$ cat src/rtl/muldiv_sequencer_if.sv
// muldiv_sequencer_if: request/writeback bundle between the execute stage
// and the iterative multiply/divide unit.
//   master : core side, drives the request (start, kill, funct3, operands, tag)
//            and observes result, tag, valid strobe and busy.
//   slave  : the multiply/divide unit.
interface muldiv_sequencer_if #(
  parameter int size = 32
);
  logic            ip_start;
  logic            ip_kill;
  logic [2:0]      ip_funct3;
  logic [size-1:0] ip_rs1;
  logic [size-1:0] ip_rs2;
  logic [4:0]      ip_rd_addr;
  logic [size-1:0] op_result;
  logic [4:0]      op_rd_addr;
  logic            op_valid;
  logic            op_busy;

  modport master (
    output ip_start, ip_kill, ip_funct3, ip_rs1, ip_rs2, ip_rd_addr,
    input  op_result, op_rd_addr, op_valid, op_busy
  );

  modport slave (
    input  ip_start, ip_kill, ip_funct3, ip_rs1, ip_rs2, ip_rd_addr,
    output op_result, op_rd_addr, op_valid, op_busy
  );
endinterface

$ cat src/rtl/muldiv_sequencer.sv
// muldiv_sequencer: iterative RV32M multiply/divide unit.
// One shared 64-bit accumulator runs 32 shift-add (multiply) or
// restoring-subtract (divide) steps on operand magnitudes; the sign is
// applied afterwards in FIX. Divide-by-zero and signed overflow skip the
// iteration and go straight to DONE.
// Ports:
//   ip_clk  : clock, all state changes on the rising edge
//   ip_rst  : synchronous active-high reset, overrides everything
//   bus     : slave side of muldiv_sequencer_if
//             ip_start/ip_kill/ip_funct3/ip_rs1/ip_rs2/ip_rd_addr in,
//             op_result/op_rd_addr/op_valid/op_busy out
module muldiv_sequencer #(
  parameter int size      = 32,
  parameter int cnt_width = 5
) (
  input  logic               ip_clk,
  input  logic               ip_rst,
  muldiv_sequencer_if.slave  bus
);

  typedef enum logic [1:0] {IDLE, CALC, FIX, DONE} state_t;

  localparam logic [cnt_width-1:0] cnt_last = cnt_width'(size - 1);
  localparam logic [size-1:0]      min_int  = {1'b1, {(size-1){1'b0}}};

  state_t                 state_reg, state_next;
  logic [2:0]             funct3_reg;
  logic [4:0]             rd_addr_reg;
  logic [size-1:0]        operand_reg;   // multiplicand (mul) or divisor (div)
  logic [2*size-1:0]      acc_reg;       // {hi, lo} product or {rem, quot}
  logic [cnt_width-1:0]   cnt_reg;
  logic                   sign_reg;      // negate the selected result in FIX
  logic [size-1:0]        result_reg;

  // Request decode, only meaningful in IDLE.
  logic            is_div, a_signed, b_signed, sign_a, sign_b;
  logic [size-1:0] abs_a, abs_b;
  logic            div_zero, div_ovf, special, accept;
  logic [size-1:0] special_val;

  assign is_div   = bus.ip_funct3[2];
  // MULH, MULHSU, DIV, REM treat rs1 as signed; MULH, DIV, REM treat rs2 as signed.
  assign a_signed = is_div ? ~bus.ip_funct3[0] : (bus.ip_funct3[1] ^ bus.ip_funct3[0]);
  assign b_signed = is_div ? ~bus.ip_funct3[0] : (bus.ip_funct3[1:0] == 2'b01);
  assign sign_a   = a_signed & bus.ip_rs1[size-1];
  assign sign_b   = b_signed & bus.ip_rs2[size-1];
  assign abs_a    = sign_a ? -bus.ip_rs1 : bus.ip_rs1;
  assign abs_b    = sign_b ? -bus.ip_rs2 : bus.ip_rs2;

  assign div_zero = is_div & (bus.ip_rs2 == '0);
  assign div_ovf  = is_div & ~bus.ip_funct3[0] & (bus.ip_rs1 == min_int) & (bus.ip_rs2 == '1);
  assign special  = div_zero | div_ovf;
  assign accept   = (state_reg == IDLE) & bus.ip_start & ~bus.ip_kill;

  // funct3[1] distinguishes REM* from DIV*.
  always_comb begin
    special_val = '0;
    if (div_zero)
      special_val = bus.ip_funct3[1] ? bus.ip_rs1 : '1;
    else
      special_val = bus.ip_funct3[1] ? '0 : min_int;
  end

  // One multiply step: conditional add into the upper half, keeping the
  // carry so the 64-bit right shift brings it in at the top.
  logic [size:0]     mul_upper;
  logic [2*size-1:0] mul_step;
  assign mul_upper = acc_reg[0] ? ({1'b0, acc_reg[2*size-1:size]} + {1'b0, operand_reg})
                                : {1'b0, acc_reg[2*size-1:size]};
  assign mul_step  = {mul_upper, acc_reg[size-1:1]};

  // One restoring divide step: the shifted remainder needs size+1 bits.
  // When the trial succeeds the difference is below the divisor, so the
  // low size bits of the subtraction are exact.
  logic [size:0]     rem_shift;
  logic              div_ge;
  logic [size-1:0]   div_diff;
  logic [2*size-1:0] div_step;
  assign rem_shift = acc_reg[2*size-1:size-1];
  assign div_ge    = rem_shift >= {1'b0, operand_reg};
  assign div_diff  = rem_shift[size-1:0] - operand_reg;
  assign div_step  = {div_ge ? div_diff : rem_shift[size-1:0], acc_reg[size-2:0], div_ge};

  // Sign fix-up and output selection.
  logic [2*size-1:0] prod_fix;
  logic [size-1:0]   div_raw, div_fix, fix_val;
  assign prod_fix = sign_reg ? -acc_reg : acc_reg;
  assign div_raw  = funct3_reg[1] ? acc_reg[2*size-1:size] : acc_reg[size-1:0];
  assign div_fix  = sign_reg ? -div_raw : div_raw;
  always_comb begin
    fix_val = div_fix;
    if (!funct3_reg[2])
      fix_val = (funct3_reg[1:0] == 2'b00) ? prod_fix[size-1:0] : prod_fix[2*size-1:size];
  end

  always_comb begin
    state_next = state_reg;
    case (state_reg)
      IDLE: if (accept) state_next = special ? DONE : CALC;
      CALC: begin
        if (bus.ip_kill)            state_next = IDLE;
        else if (cnt_reg == cnt_last) state_next = FIX;
      end
      FIX:  state_next = bus.ip_kill ? IDLE : DONE;
      DONE: state_next = IDLE;
      default: state_next = IDLE;
    endcase
  end

  always_ff @(posedge ip_clk) begin
    if (ip_rst) state_reg <= IDLE;
    else        state_reg <= state_next;
  end

  always_ff @(posedge ip_clk) begin
    if (ip_rst) begin
      funct3_reg  <= '0;
      rd_addr_reg <= '0;
      operand_reg <= '0;
      acc_reg     <= '0;
      cnt_reg     <= '0;
      sign_reg    <= 1'b0;
      result_reg  <= '0;
    end else begin
      case (state_reg)
        IDLE: if (accept) begin
          funct3_reg  <= bus.ip_funct3;
          rd_addr_reg <= bus.ip_rd_addr;
          cnt_reg     <= '0;
          // Remainder takes the dividend's sign; product and quotient the xor.
          sign_reg    <= (is_div & bus.ip_funct3[1]) ? sign_a : (sign_a ^ sign_b);
          operand_reg <= is_div ? abs_b : abs_a;
          acc_reg     <= {{size{1'b0}}, is_div ? abs_a : abs_b};
          if (special) result_reg <= special_val;
        end
        CALC: if (!bus.ip_kill) begin
          acc_reg <= funct3_reg[2] ? div_step : mul_step;
          cnt_reg <= cnt_reg + cnt_width'(1);
        end
        FIX: if (!bus.ip_kill) result_reg <= fix_val;
        default: ;
      endcase
    end
  end

  assign bus.op_result  = result_reg;
  assign bus.op_rd_addr = rd_addr_reg;
  assign bus.op_valid   = (state_reg == DONE) & ~bus.ip_kill;
  assign bus.op_busy    = (state_reg != IDLE);

endmodule

$ cat src/flat_wrapper.sv
// flat-port wrapper written by rule: the top's interface ports become plain ports
module muldiv_sequencer_flat 
#(
  parameter int size      = 32,
  parameter int cnt_width = 5
)
  (ip_clk, ip_rst, bus_ip_start, bus_ip_kill, bus_ip_funct3, bus_ip_rs1, bus_ip_rs2, bus_ip_rd_addr, bus_op_result, bus_op_rd_addr, bus_op_valid, bus_op_busy);
  muldiv_sequencer_if #(.size(size)) bus_i ();
  input  logic ip_clk;
  input  logic ip_rst;
  input wire logic [$bits(bus_i.ip_start)-1:0] bus_ip_start;
  input wire logic [$bits(bus_i.ip_kill)-1:0] bus_ip_kill;
  input wire logic [$bits(bus_i.ip_funct3)-1:0] bus_ip_funct3;
  input wire logic [$bits(bus_i.ip_rs1)-1:0] bus_ip_rs1;
  input wire logic [$bits(bus_i.ip_rs2)-1:0] bus_ip_rs2;
  input wire logic [$bits(bus_i.ip_rd_addr)-1:0] bus_ip_rd_addr;
  output wire logic [$bits(bus_i.op_result)-1:0] bus_op_result;
  output wire logic [$bits(bus_i.op_rd_addr)-1:0] bus_op_rd_addr;
  output wire logic [$bits(bus_i.op_valid)-1:0] bus_op_valid;
  output wire logic [$bits(bus_i.op_busy)-1:0] bus_op_busy;
  assign bus_i.ip_start = bus_ip_start;
  assign bus_i.ip_kill = bus_ip_kill;
  assign bus_i.ip_funct3 = bus_ip_funct3;
  assign bus_i.ip_rs1 = bus_ip_rs1;
  assign bus_i.ip_rs2 = bus_ip_rs2;
  assign bus_i.ip_rd_addr = bus_ip_rd_addr;
  assign bus_op_result = bus_i.op_result;
  assign bus_op_rd_addr = bus_i.op_rd_addr;
  assign bus_op_valid = bus_i.op_valid;
  assign bus_op_busy = bus_i.op_busy;
  muldiv_sequencer #(.size(size), .cnt_width(cnt_width)) u_core (.ip_clk(ip_clk), .ip_rst(ip_rst), .bus(bus_i));
endmodule
$ cat config.mk
export PLATFORM = ihp-sg13g2
export DESIGN_NAME = muldiv_sequencer_flat
export DESIGN_NICKNAME = d
export VERILOG_FILES = /design/src/rtl/muldiv_sequencer_if.sv /design/src/rtl/muldiv_sequencer.sv /design/src/flat_wrapper.sv
export SDC_FILE = /design/constraint.sdc
export NUM_CORES = 1
export LEC_CHECK = 0
export BUFFER_PORTS_ARGS = -buffer_cell sg13g2_buf_2
export CAP_MARGIN = 20
export CORE_MARGIN = 20
export CORE_UTILIZATION = 61
export DETAILED_ROUTE_END_ITERATION = 8
export PLACE_DENSITY_LB_ADDON = 0.05
export SETUP_SLACK_MARGIN = 0.1
export SYNTH_ARGS = -nofsm -noshare
export SYNTH_HDL_FRONTEND = slang
export SYNTH_SLANG_ARGS = --single-unit
$ cat constraint.sdc
create_clock -name ip_clk -period 3.3 [get_ports ip_clk]
set_input_delay 0.33 -clock ip_clk [delete_from_list [all_inputs] [get_ports ip_clk]]
set_output_delay 0.33 -clock ip_clk [all_outputs]
set_load 0.005 [all_outputs]
==> results of run 1 <==
-- worst reg2reg max path: cells and delay by family (launching register included) --
kind / cells / stage delay (ns)
simple gates: 7 / 1.25
compound gates: 4 / 0.87
buf+inv: 2 / 0.33
flops: 1 / 0.25
xor+xnor: 1 / 0.09
-- power by group through the flow --
stage	Sequential [mW]	Combinational (mW)	Clock [mW]
finish	2.52	1.17	2.18
global route	2.52	1.27	2.26
CTS	2.51	1.13	2.17
detailed placement	2.53	1.12	0
global placement	2.53	1.10	0
floorplan	2.47	0.904	0
-- cells in the final DEF, fill, tap and decap left out, types with 3 or more instances in the layout --
cell / count
nor2_1: 267
nor2b_1: 30
xnor2_1: 175
nand3b_1: 11
and4_1: 8
nor3_1: 73
a221oi_1: 64
and2_1: 41
or3_1: 14
buf_16: 16
nand2_1: 258
a21o_1: 35
buf_8: 34
buf_2: 124
inv_1: 100
and3_1: 8
xor2_1: 49
nor3_2: 3
tiehi: 144
dfrbpq_1: 144
nand3_1: 77
nand2b_1: 68
buf_1: 246
o21ai_1: 268
a21oi_1: 241
a22oi_1: 61
or4_1: 12
nor4_2: 6
nor4_1: 32
or2_1: 44
nand4_1: 43
mux2_1: 79
-- layout make-up --
type                       count  area share [%]
multi-input combinational   1973            60.4
sequential                   144            21.3
timing repair buffer         371            8.87
clock buffer                  49            4.55
tie                          144            3.16
inverter                      85            1.40
clock inverter                16           0.263
-- kinds of logic (layout without fill, tap and decap cells) --
logic type                after synthesis  in the layout  synth area share (%)
AOI/OAI and AO/OA                     671            671                  21.9
buffers and inverters                 441            521                  11.3
DFF                                   144            144                  23.2
and+or+nand+nor                       998            998                  28.1
xor gates and xnor gates              224            224                  10.7
other                                   1            144                0.0238
muxes                                  80             80                  4.83
-- routing by layer --
| layer | vias to the layer above | GRT usage, % |
|---|---|---|
| Metal1 | 9058 | - |
| Metal2 | 8730 | 35.9 |
| Metal3 | 1067 | 26.8 |
| Metal4 | 27 | 0.733 |
| Metal5 | - | 0 |
-- stage by stage --
| stage | instances | cell area (um^2) |
|---|---|---|
| 3_3_place_gp | 2717 | 31500 |
| 5_1_grt | 2782 | 33100 |
| 2_1_floorplan | 2702 | 31500 |
| 3_5_place_dp | 2717 | 31500 |
| 4_1_cts | 2782 | 33100 |
| 6_report | 2782 | 33100 |
-- worst max-delay path by stage --
stage                                    start                                     to  slack, ns  cells past startpoint
2_1_floorplan                    bus_ip_rs1[1]  u_core.bus.op_result[31]$_SDFFE_PP0P_       0.83                     17
4_1_cts        u_core.acc_reg[37]$_SDFFE_PP0P_        u_core.acc_reg[34]$_SDFFE_PP0P_       0.26                     14
3_5_place_dp                     bus_ip_rs1[0]  u_core.bus.op_result[22]$_SDFFE_PP0P_       0.20                     15
6_report       u_core.acc_reg[37]$_SDFFE_PP0P_        u_core.acc_reg[34]$_SDFFE_PP0P_       0.37                     14
5_1_grt        u_core.acc_reg[39]$_SDFFE_PP0P_        u_core.acc_reg[62]$_SDFFE_PP0P_       0.15                     14
3_3_place_gp                     bus_ip_rs1[0]  u_core.bus.op_result[20]$_SDFFE_PP0P_       0.29                     15
-- timing repair --
action | in CTS | in global routing
setup buffers | 0 | 0
resized for setup | 0 | 3
endpoints found under the setup margin | 0 | 27
==> key figures, run 1 <==
Run status
  • Status: finished with violations
  • Failing checks: max-fanout violations

Clock tree
  • CTS Root Cell: buf_8
  • Hold buffers post-CTS: 0
  • Clock Path Buffers: 3
  • CTS sink count: about 140
  • CTS clock-pin slew for the worst setup and hold paths: 0.03 ns
  • Clock Latency Late Sink: between 0.3 and 0.4 ns
  • CTS buffer count: just under 50
  • CTS tree: built
  • H-tree levels: 5

Finish
  • Fill count: between 2k and 3k
  • Fin util: about two thirds
  • FF+latch area: between 7000 and 8000 um^2
  • Area growth, synth to finish: 8.58%
  • Number of flip-flops in the largest register: 64
  • Nets: ~2.8k
  • Layout cell share with drive strength beyond 1: under 10%
  • Footprint of the multi-input gates: around 20000 um^2
  • N_diodes: 0

Timing
  • Max-fanout violation count: 1
  • Crit path time final: 2.93 ns
  • Slew @ Worst Pin: slightly above 0.5 ns
  • Final Cycle Share: between 80% and 90%
  • Final slew viol count: 0
  • RSZ-0062 raised after global routing: false
  • Max Freq: 341 MHz
  • Hold slack final: roughly 0.13 ns
  • Final setup viols: 0
  • Rel. slew slack: between 70% and 80%
  • Clk_skew: between 0.01 and 0.015 ns
  • Final hold viol count: 0
  • Final WS setup: 0.367 ns
  • Setup TNS: 0 ns

Placed design
  • Routability congestion estimate: approximately 0.56
  • Pre-CTS setup slack: between 0.2 and 0.25 ns
  • Post-DP HPWL: slightly below 70000 um
  • IO Port Bufs: between 100 and 150

Routing
  • Via count: between 15k and 20k
  • DRC viols: 0
  • Wirelength per Cell: between 20 and 30 um
  • Wire length on Metal2: about 36000 um
  • Metal4 wire len: 6990 um
  • Antenna-violating nets left: 0
  • Top Layer Used: Metal5
  • Drt total wl: about 83000 um
  • Initial DRC Count: about 1.8k
  • Metal3 WL: between 30000 and 40000 um
  • Total iterations of the first detailed-routing run: 5
  • Vias per cell: between 6 and 7

Pwr
  • Cell Pwr Density: between 150 and 200 nW/um^2
  • Sw Share: about a quarter
  • Clock power frac: 37.1%
  • Int Pwr: ~4.3 mW
  • Sequential Power Share: 42.9%
  • Pwr Total: between 5 and 6 mW
  • Leakage: roughly 1100 nW
  • Logic pwr share: 19.9%
  • Maximum VDD drop: 6.44 mV
  • Switch Pwr: ~1.5 mW

Logic synthesis
  • Top cell type's share of synthesized area: 23.2%
  • Commonest cells in the netlist: buf_1 (286), nor2_1 (268), o21ai_1 (268)
  • Count of different cell masters after synthesis: 37
  • Synth area leader: dfrbpq_1
  • Most used flip-flop cell after synthesis: dfrbpq_1
  • Seq/Total Area, Yosys: 23.2%
  • Mapped Cells: ~2.6k
  • Count leader, synth: buf_1
  • Syn Area/Cell: between 10 and 15 um^2
  • Mapped Area: approximately 30000 um^2
  • Register bit total from synthesis: about 140
  • Synth warn: 1
  • Top cells by area, synth: dfrbpq_1 (23%), xnor2_1 (8.3%), o21ai_1 (8.0%)

Critical path
  • Worst Path Required: ~3.5 ns
  • Crit. End Element: flop
  • Startpoint Class: flop
  • Reg2reg end: u_core.acc_reg[34]$_SDFFE_PP0P_
  • Reg2reg setup slack: ~0.37 ns
  • CP arrival: approximately 3.2 ns
  • R2r worst-path depth: 14
  • Worst Path Max Fanout: 8
  • Crit path buffers/inverters: 2
  • Crit Path Class: reg2reg
  • Slowest-stage cell, CP: a221oi_1
  • Worst-path cell chain: inv_1 > a221oi_1 > and4_1 > nand4_1 > nand3_1 > o21ai_1 > a221oi_1 > nor4_1 > nor4_2 > nor2_2 > buf_2 > nor2_1 > xnor2_1 > o21ai_1
  • Reg2reg start: u_core.acc_reg[37]$_SDFFE_PP0P_
  • CP top delay family: simple AND/OR/NAND/NOR gates
  • Critical path's largest stage delay: 0.28 ns

Floorplanning
  • TAP cells: 0
  • Row count: between 50 and 60
  • Die area: just under 70000 um^2
  • Die width: about 260 um
  • Initial core utilization: between 60 and 70%
  • Core area: just under 50000 um^2
  • # IOs: 115
  • Die height: roughly 260 um

Flow run
  • Max Cap Viol: 0

Global route
  • GR Util All Layers: 15.6%
  • Largest net degree at the start of global routing: 17
  • Vias in the first global route: about 18k
  • GR Overflow Total: 0
  • Wire length of the first global-routing pass: around 130000 um
  • Initial antenna violation count: 0

Hold path
  • Hold Path Cell Cnt: 3
  • Worst min-delay path class: in2reg
  • WHS Endpoint: u_core.bus.op_rd_addr[2]$_SDFFE_PP0P_
  • HP Start: bus_ip_rd_addr[2]
Note: power is estimated with default switching activity, not from simulation.
==> inputs of run 2 (changes only) <==
==> constraint.sdc (replaced) <==
create_clock -name ip_clk -period 2.77 [get_ports ip_clk]
set_input_delay 0.277 -clock ip_clk [delete_from_list [all_inputs] [get_ports ip_clk]]
set_output_delay 0.277 -clock ip_clk [all_outputs]
set_load 0.005 [all_outputs]
==> run 2 against run 1 <==
  * The flow still finishes with violations (max-fanout violations)
  * Highest routed layer unchanged
  * Combinational power grew 26%
  * Sequential cell count did not move
  * Sequential power up 18%
==> key figures, run 2 (same netlist as run 1, synthesis figures left out) <==
Run status
  • Status: finished with violations
  • Failing checks: max-fanout violations

Pwr
  • Maximum VDD drop: approximately 5.1 mV
  • Leakage: roughly 1100 nW
  • Pwr Total: ~7.1 mW
  • Cell Pwr Density: between 200 and 250 nW/um^2

Global route
  • Vias in the first global route: 18.0k
  • GR Overflow Total: 0
  • Wire length of the first global-routing pass: 126000 um
  • GR Util All Layers: 15.7%
  • Metal4 GRT Util: between 1.5 and 2%
  • Metal3 usage in global routing: about a quarter
  • Largest net degree at the start of global routing: 17
  • GRT Max-Usage Layer: Metal2
  • Metal2 usage: roughly 36%
  • Initial antenna violation count: 0

Floorplanning
  • Core area: roughly 49000 um^2
  • TAP cells: 0
  • Row count: 58
  • Die height: approximately 260 um
  • Initial core utilization: between 60% and 70%
  • Die width: 263 um
  • Die area: 69400 um^2
  • # IOs: 115

Timing
  • Slew @ Worst Pin: around 0.53 ns
  • Final setup viols: 0
  • Max-fanout violation count: 1
  • Rel. slew slack: about four fifths
  • RSZ-0062 raised after global routing: true
  • Final slew viol count: 0
  • Final hold viol count: 0
  • Final WS setup: roughly 0.18 ns
  • Max Freq: between 300 and 400 MHz
  • Final Cycle Share: 93.4%
  • Clk_skew: between 0.01 and 0.015 ns
  • Crit path time final: 2.59 ns

Clock tree
  • CTS tree: built
  • CTS Root Cell: buf_8
  • CTS buffer count: 49
  • Clock Latency Late Sink: ~0.38 ns
  • Clock Path Buffers: 3
  • Hold buffers post-CTS: 0
  • CTS clock-pin slew for the worst setup and hold paths: 0.03 ns
  • CTS sink count: around 140
  • H-tree levels: 5

Critical path
  • Worst Path Required: slightly above 3 ns
  • Reg2reg start: u_core.acc_reg[24]$_SDFFE_PP0P_
  • Crit. End Element: flop
  • Reg2reg setup slack: ~0.18 ns
  • R2r worst-path depth: 20
  • Startpoint Class: flop
  • Crit Path Class: reg2reg
  • Reg2reg end: u_core.bus.op_result[31]$_SDFFE_PP0P_
  • Worst Path Max Fanout: 4
  • CP arrival: between 2 and 3 ns

Routing
  • Total iterations of the first detailed-routing run: 5
  • DRC viols: 0
  • Antenna-violating nets left: 0
  • Drt total wl: between 80000 and 90000 um
  • Wirelength per Cell: slightly below 30 um
  • Via count: between 15k and 20k
  • Vias per cell: 6.70
  • Initial DRC Count: approximately 1.7k

Hold path
  • HP Start: bus_ip_rd_addr[2]
  • Worst min-delay path class: in2reg
  • Hold Path Cell Cnt: 3
  • WHS Endpoint: u_core.bus.op_rd_addr[2]$_SDFFE_PP0P_

Finish
  • Nets: approximately 2.9k
  • Number of flip-flops in the largest register: 64
  • Area growth, synth to finish: 11.1%
  • N_diodes: 0
  • Commonest non-fill, non-tap cell in the layout: buf_1
  • Layout cell share with drive strength beyond 1: 7.89%
  • Most frequent cells in the layout: buf_1 (314), nor2_1 (268), o21ai_1 (268), nand2_1 (258), a21oi_1 (241)
  • Fin cells: roughly 2.9k
  • Fin util: between 60% and 70%

Placed design
  • Placed Cells: about 2.8k
  • IO Port Bufs: ~110
  • Post-DP HPWL: 68300 um
  • Routability congestion estimate: between 0.5 and 0.6
  • Pre-CTS setup slack: -0.0289 ns

Flow run
  • Max Cap Viol: 0
[run 2: worst max-delay path by stage]
stage	to	cells past startpoint	from	slack, ns
3_5_place_dp	u_core.bus.op_result[18]$_SDFFE_PP0P_	15	bus_ip_rs1[0]	-0.03
2_1_floorplan	u_core.bus.op_result[31]$_SDFFE_PP0P_	17	bus_ip_rs1[1]	0.35
4_1_cts	u_core.acc_reg[35]$_SDFFE_PP0P_	16	u_core.operand_reg[8]$_SDFFE_PP0P_	0.09
6_report	u_core.bus.op_result[31]$_SDFFE_PP0P_	20	u_core.acc_reg[24]$_SDFFE_PP0P_	0.18
3_3_place_gp	u_core.bus.op_result[14]$_SDFFE_PP0P_	15	bus_ip_rs1[0]	0.08
5_1_grt	u_core.acc_reg[62]$_SDFFE_PP0P_	16	u_core.acc_reg[42]$_SDFFE_PP0P_	0.03
[run 2: timing repair]
action,CTS,global route
setup buffers,4,31
endpoints found under the setup margin,8,48
gates resized for setup,2,29
pin swaps,4,29
gates cloned,0,0
[run 2: worst max-delay path, cell delays in order (launching register included)]
cell	delay, ns
dfrbpq_1	0.20
nor4_1	0.24
nand4_1	0.22
or3_1	0.18
or4_1	0.28
buf_1	0.11
buf_1	0.07
buf_1	0.07
buf_1	0.07
buf_1	0.07
buf_1	0.07
buf_1	0.07
buf_1	0.06
buf_1	0.07
buf_1	0.07
buf_1	0.08
nand2_1	0.07
xor2_1	0.13
nand3_1	0.17
nand4_1	0.08
a21oi_1	0.07
[run 2: area by class of cell]
cell class	count	area [um^2]
multi-input cells	1973	20100
flip-flops and latches	144	7070
clock inverters	16	87.1
fillers	2554	15100
repair buffers	455	3610
clock buffers	49	1500
tie cells	144	1050
inverters	85	466
[run 2: where the power goes]
group	internal, mW	total (mW)	switching [mW]
clock network	1.73	2.62	0.890
logic	0.562	1.47	0.905
registers	2.92	2.98	0.0639
[run 2: layer usage]
layer,part of all wire (%),up-vias,wire length (um)
Metal3,47,1169,39700
Metal2,43,8785,36500
Metal4,9.9,28,8390
Metal5,0.32,-,272
Metal1,-,9234,-
[run 2: per-stage QoR]
step	area (um^2)	TNS, ns	hold slack [ns]
finish	33800	0	0.0706
detailed placement	31800	-0.217	0.292
global route	33800	0	0.0459
floorplan	31500	0	0.285
global placement	31800	0	0.286
CTS	33500	0	0.0464
==> inputs of run 3 (changes only) <==
--- a/config.mk
+++ b/config.mk
@@ -10,8 +10,8 @@
 export CORE_MARGIN = 20
 export CORE_UTILIZATION = 61
 export DETAILED_ROUTE_END_ITERATION = 8
-export PLACE_DENSITY_LB_ADDON = 0.05
-export SETUP_SLACK_MARGIN = 0.1
+export PLACE_DENSITY = 0.8
+export SETUP_SLACK_MARGIN = 0.3
 export SYNTH_ARGS = -nofsm -noshare
 export SYNTH_HDL_FRONTEND = slang
 export SYNTH_SLANG_ARGS = --single-unit
==> run 3 against run 2 <==
  * The flow still finishes with violations (max-fanout violations)
  * Register-to-register slack worse by 0.08 ns
  * Global-route usage is 0.34 points higher
  * Clock-buffer cell count stayed put
  * Highest routed layer unchanged
==> key figures, run 3 (same netlist as run 1, synthesis figures left out) <==
Run status
  • Status: finished with violations
  • Failing checks: max-fanout violations

Placed design
  • Post-DP HPWL: about 68000 um
  • Pre-CTS setup slack: -0.123 ns
  • IO Port Bufs: approximately 110
  • Routability congestion estimate: ~0.63
  • Placed Cells: about 2.8k

Global route
  • GR Util All Layers: around 16%
  • GR Overflow Total: 0
  • Vias in the first global route: about 18k
  • Wire length of the first global-routing pass: 129000 um
  • Largest net degree at the start of global routing: 17
  • Initial antenna violation count: 0

Critical path
  • CP arrival: around 2.9 ns
  • Reg2reg end: u_core.acc_reg[57]$_SDFFE_PP0P_
  • R2r worst-path depth: 20
  • Crit. End Element: flop
  • Worst Path Max Fanout: 4
  • Reg2reg start: u_core.acc_reg[36]$_SDFFE_PP0P_
  • Startpoint Class: flop
  • Crit Path Class: reg2reg
  • Reg2reg setup slack: 0.1 ns
  • Worst Path Required: about 3.0 ns

Routing
  • Drt total wl: roughly 88000 um
  • Antenna-violating nets left: 0
  • Via count: slightly above 20k
  • Total iterations of the first detailed-routing run: 7
  • Vias per cell: 6.87
  • DRC viols: 0
  • Initial DRC Count: 1966
  • Wirelength per Cell: slightly below 30 um

Floorplanning
  • Row count: 58
  • Initial core utilization: about 62%
  • Die height: ~260 um
  • # IOs: 115
  • Die width: 263 um
  • TAP cells: 0
  • Die area: 69400 um^2
  • Core area: about 49000 um^2

Pwr
  • Maximum VDD drop: approximately 5.5 mV
  • Pwr Total: about 7.2 mW
  • Leakage: 1070 nW
  • Cell Pwr Density: around 200 nW/um^2

Clock tree
  • CTS Root Cell: buf_8
  • CTS clock-pin slew for the worst setup and hold paths: ~0.03 ns
  • H-tree levels: 5
  • CTS sink count: 144
  • Hold buffers post-CTS: 0
  • Clock Latency Late Sink: 0.38 ns
  • Clock Path Buffers: 3
  • CTS buffer count: 49
  • CTS tree: built

Timing
  • Clk_skew: about 0.017 ns
  • RSZ-0062 raised after global routing: true
  • Final slew viol count: 0
  • Max-fanout violation count: 1
  • Final WS setup: 0.0968 ns
  • Final hold viol count: 0
  • Final Cycle Share: between 90 and 100%
  • Max Freq: roughly 370 MHz
  • Final setup viols: 0
  • Crit path time final: 2.67 ns
  • Slew @ Worst Pin: between 0.6 and 0.7 ns
  • Rel. slew slack: 74.0%

Flow run
  • Max Cap Viol: 0

Finish
  • Nets: around 3.0k
  • Layout cell share with drive strength beyond 1: 11.1%
  • Most frequent cells in the layout: buf_1 (361), o21ai_1 (268), nor2_1 (262), nand2_1 (255), a21oi_1 (229)
  • Area growth, synth to finish: 15.2%
  • Number of flip-flops in the largest register: 64
  • Fin cells: 2965
  • Commonest non-fill, non-tap cell in the layout: buf_1
  • N_diodes: 0

Hold path
  • HP Start: bus_ip_rd_addr[0]
  • Hold Path Cell Cnt: 3
  • Worst min-delay path class: in2reg
  • WHS Endpoint: u_core.bus.op_rd_addr[0]$_SDFFE_PP0P_
[run 3: cell count changes in the layout (fill, tap and decap cells not counted), sizes merged]
| cell | change |
|---|---|
| buf | +99 |
[run 3: cell type report]
type / instances / area, um^2
Clock buffer: 49 / 1500
Clock inverter: 16 / 87.1
Fill cell: 2400 / 13800
Inverter: 85 / 472
Multi-Input combinational cell: 1973 / 20300
Sequential cell: 144 / 7100
Tie cell: 144 / 1050
Timing Repair Buffer: 554 / 4600
[run 3: through the flow]
step / area [um^2] / TNS (ns) / util, % / hold WS, ns
after floorplan: 31500 / 0 / - / 0.285
after global placement: 32000 / 0 / 65.4 / 0.280
after detailed placement: 32000 / -0.685 / 65.4 / 0.284
after CTS: 34100 / 0 / 69.6 / 0.0430
after global routing: 35100 / -0.0383 / 71.7 / 0.0310
final: 35100 / 0 / 71.7 / 0.0730
[run 3: how the worst max path moves through the flow]
stage | start | to | slack [ns] | depth (start not counted)
finish | u_core.acc_reg[36]$_SDFFE_PP0P_ | u_core.acc_reg[57]$_SDFFE_PP0P_ | 0.1 | 20
global route | u_core.acc_reg[36]$_SDFFE_PP0P_ | u_core.acc_reg[57]$_SDFFE_PP0P_ | -0.02 | 20
CTS | u_core.acc_reg[40]$_SDFFE_PP0P_ | u_core.acc_reg[62]$_SDFFE_PP0P_ | 0.30 | 16
detailed placement | bus_ip_rs1[0] | u_core.bus.op_result[4]$_SDFFE_PP0P_ | -0.12 | 17
global placement | bus_ip_rs1[0] | u_core.bus.op_result[0]$_SDFFE_PP0P_ | 0.1 | 13
floorplan | bus_ip_rs1[1] | u_core.bus.op_result[31]$_SDFFE_PP0P_ | 0.35 | 17
[run 3: report_power, final]
part | internal [mW] | switching [mW]
sequential | 2.92 | 0.0674
clock | 1.73 | 0.864
combinational | 0.620 | 0.969
[run 3: timing repair]
action / CTS / global route
setup buffers: 37 / 79
pin swaps: 21 / 96
gates resized for setup: 24 / 113
hold endpoints to repair: 0 / 0
endpoints found under the setup margin: 49 / 62
[run 3: per-layer routing]
metal   up-vias  global-route usage, %  share of wire (%)  wire, um
Metal5        -                 0.0696               0.68       599
Metal4       85                   2.84                 13     11800
Metal3     1611                   25.4                 44     38700
Metal2     9239                   37.6                 42     37000
Metal1     9443                      -                  -         -
[run 3: critical path, stage by stage, from the launching register on]
cell	delay [ns]
dfrbpq_1	0.23
inv_2	0.05
a221oi_1	0.24
and4_1	0.23
nand4_1	0.15
nand3_1	0.09
buf_4	0.11
o21ai_1	0.07
buf_2	0.11
a221oi_1	0.12
buf_2	0.14
buf_1	0.09
nor4_2	0.05
nor4_2	0.21
buf_1	0.13
buf_1	0.07
buf_1	0.09
o21ai_1	0.10
xnor2_1	0.10
a21oi_1	0.08
o21ai_1	0.09
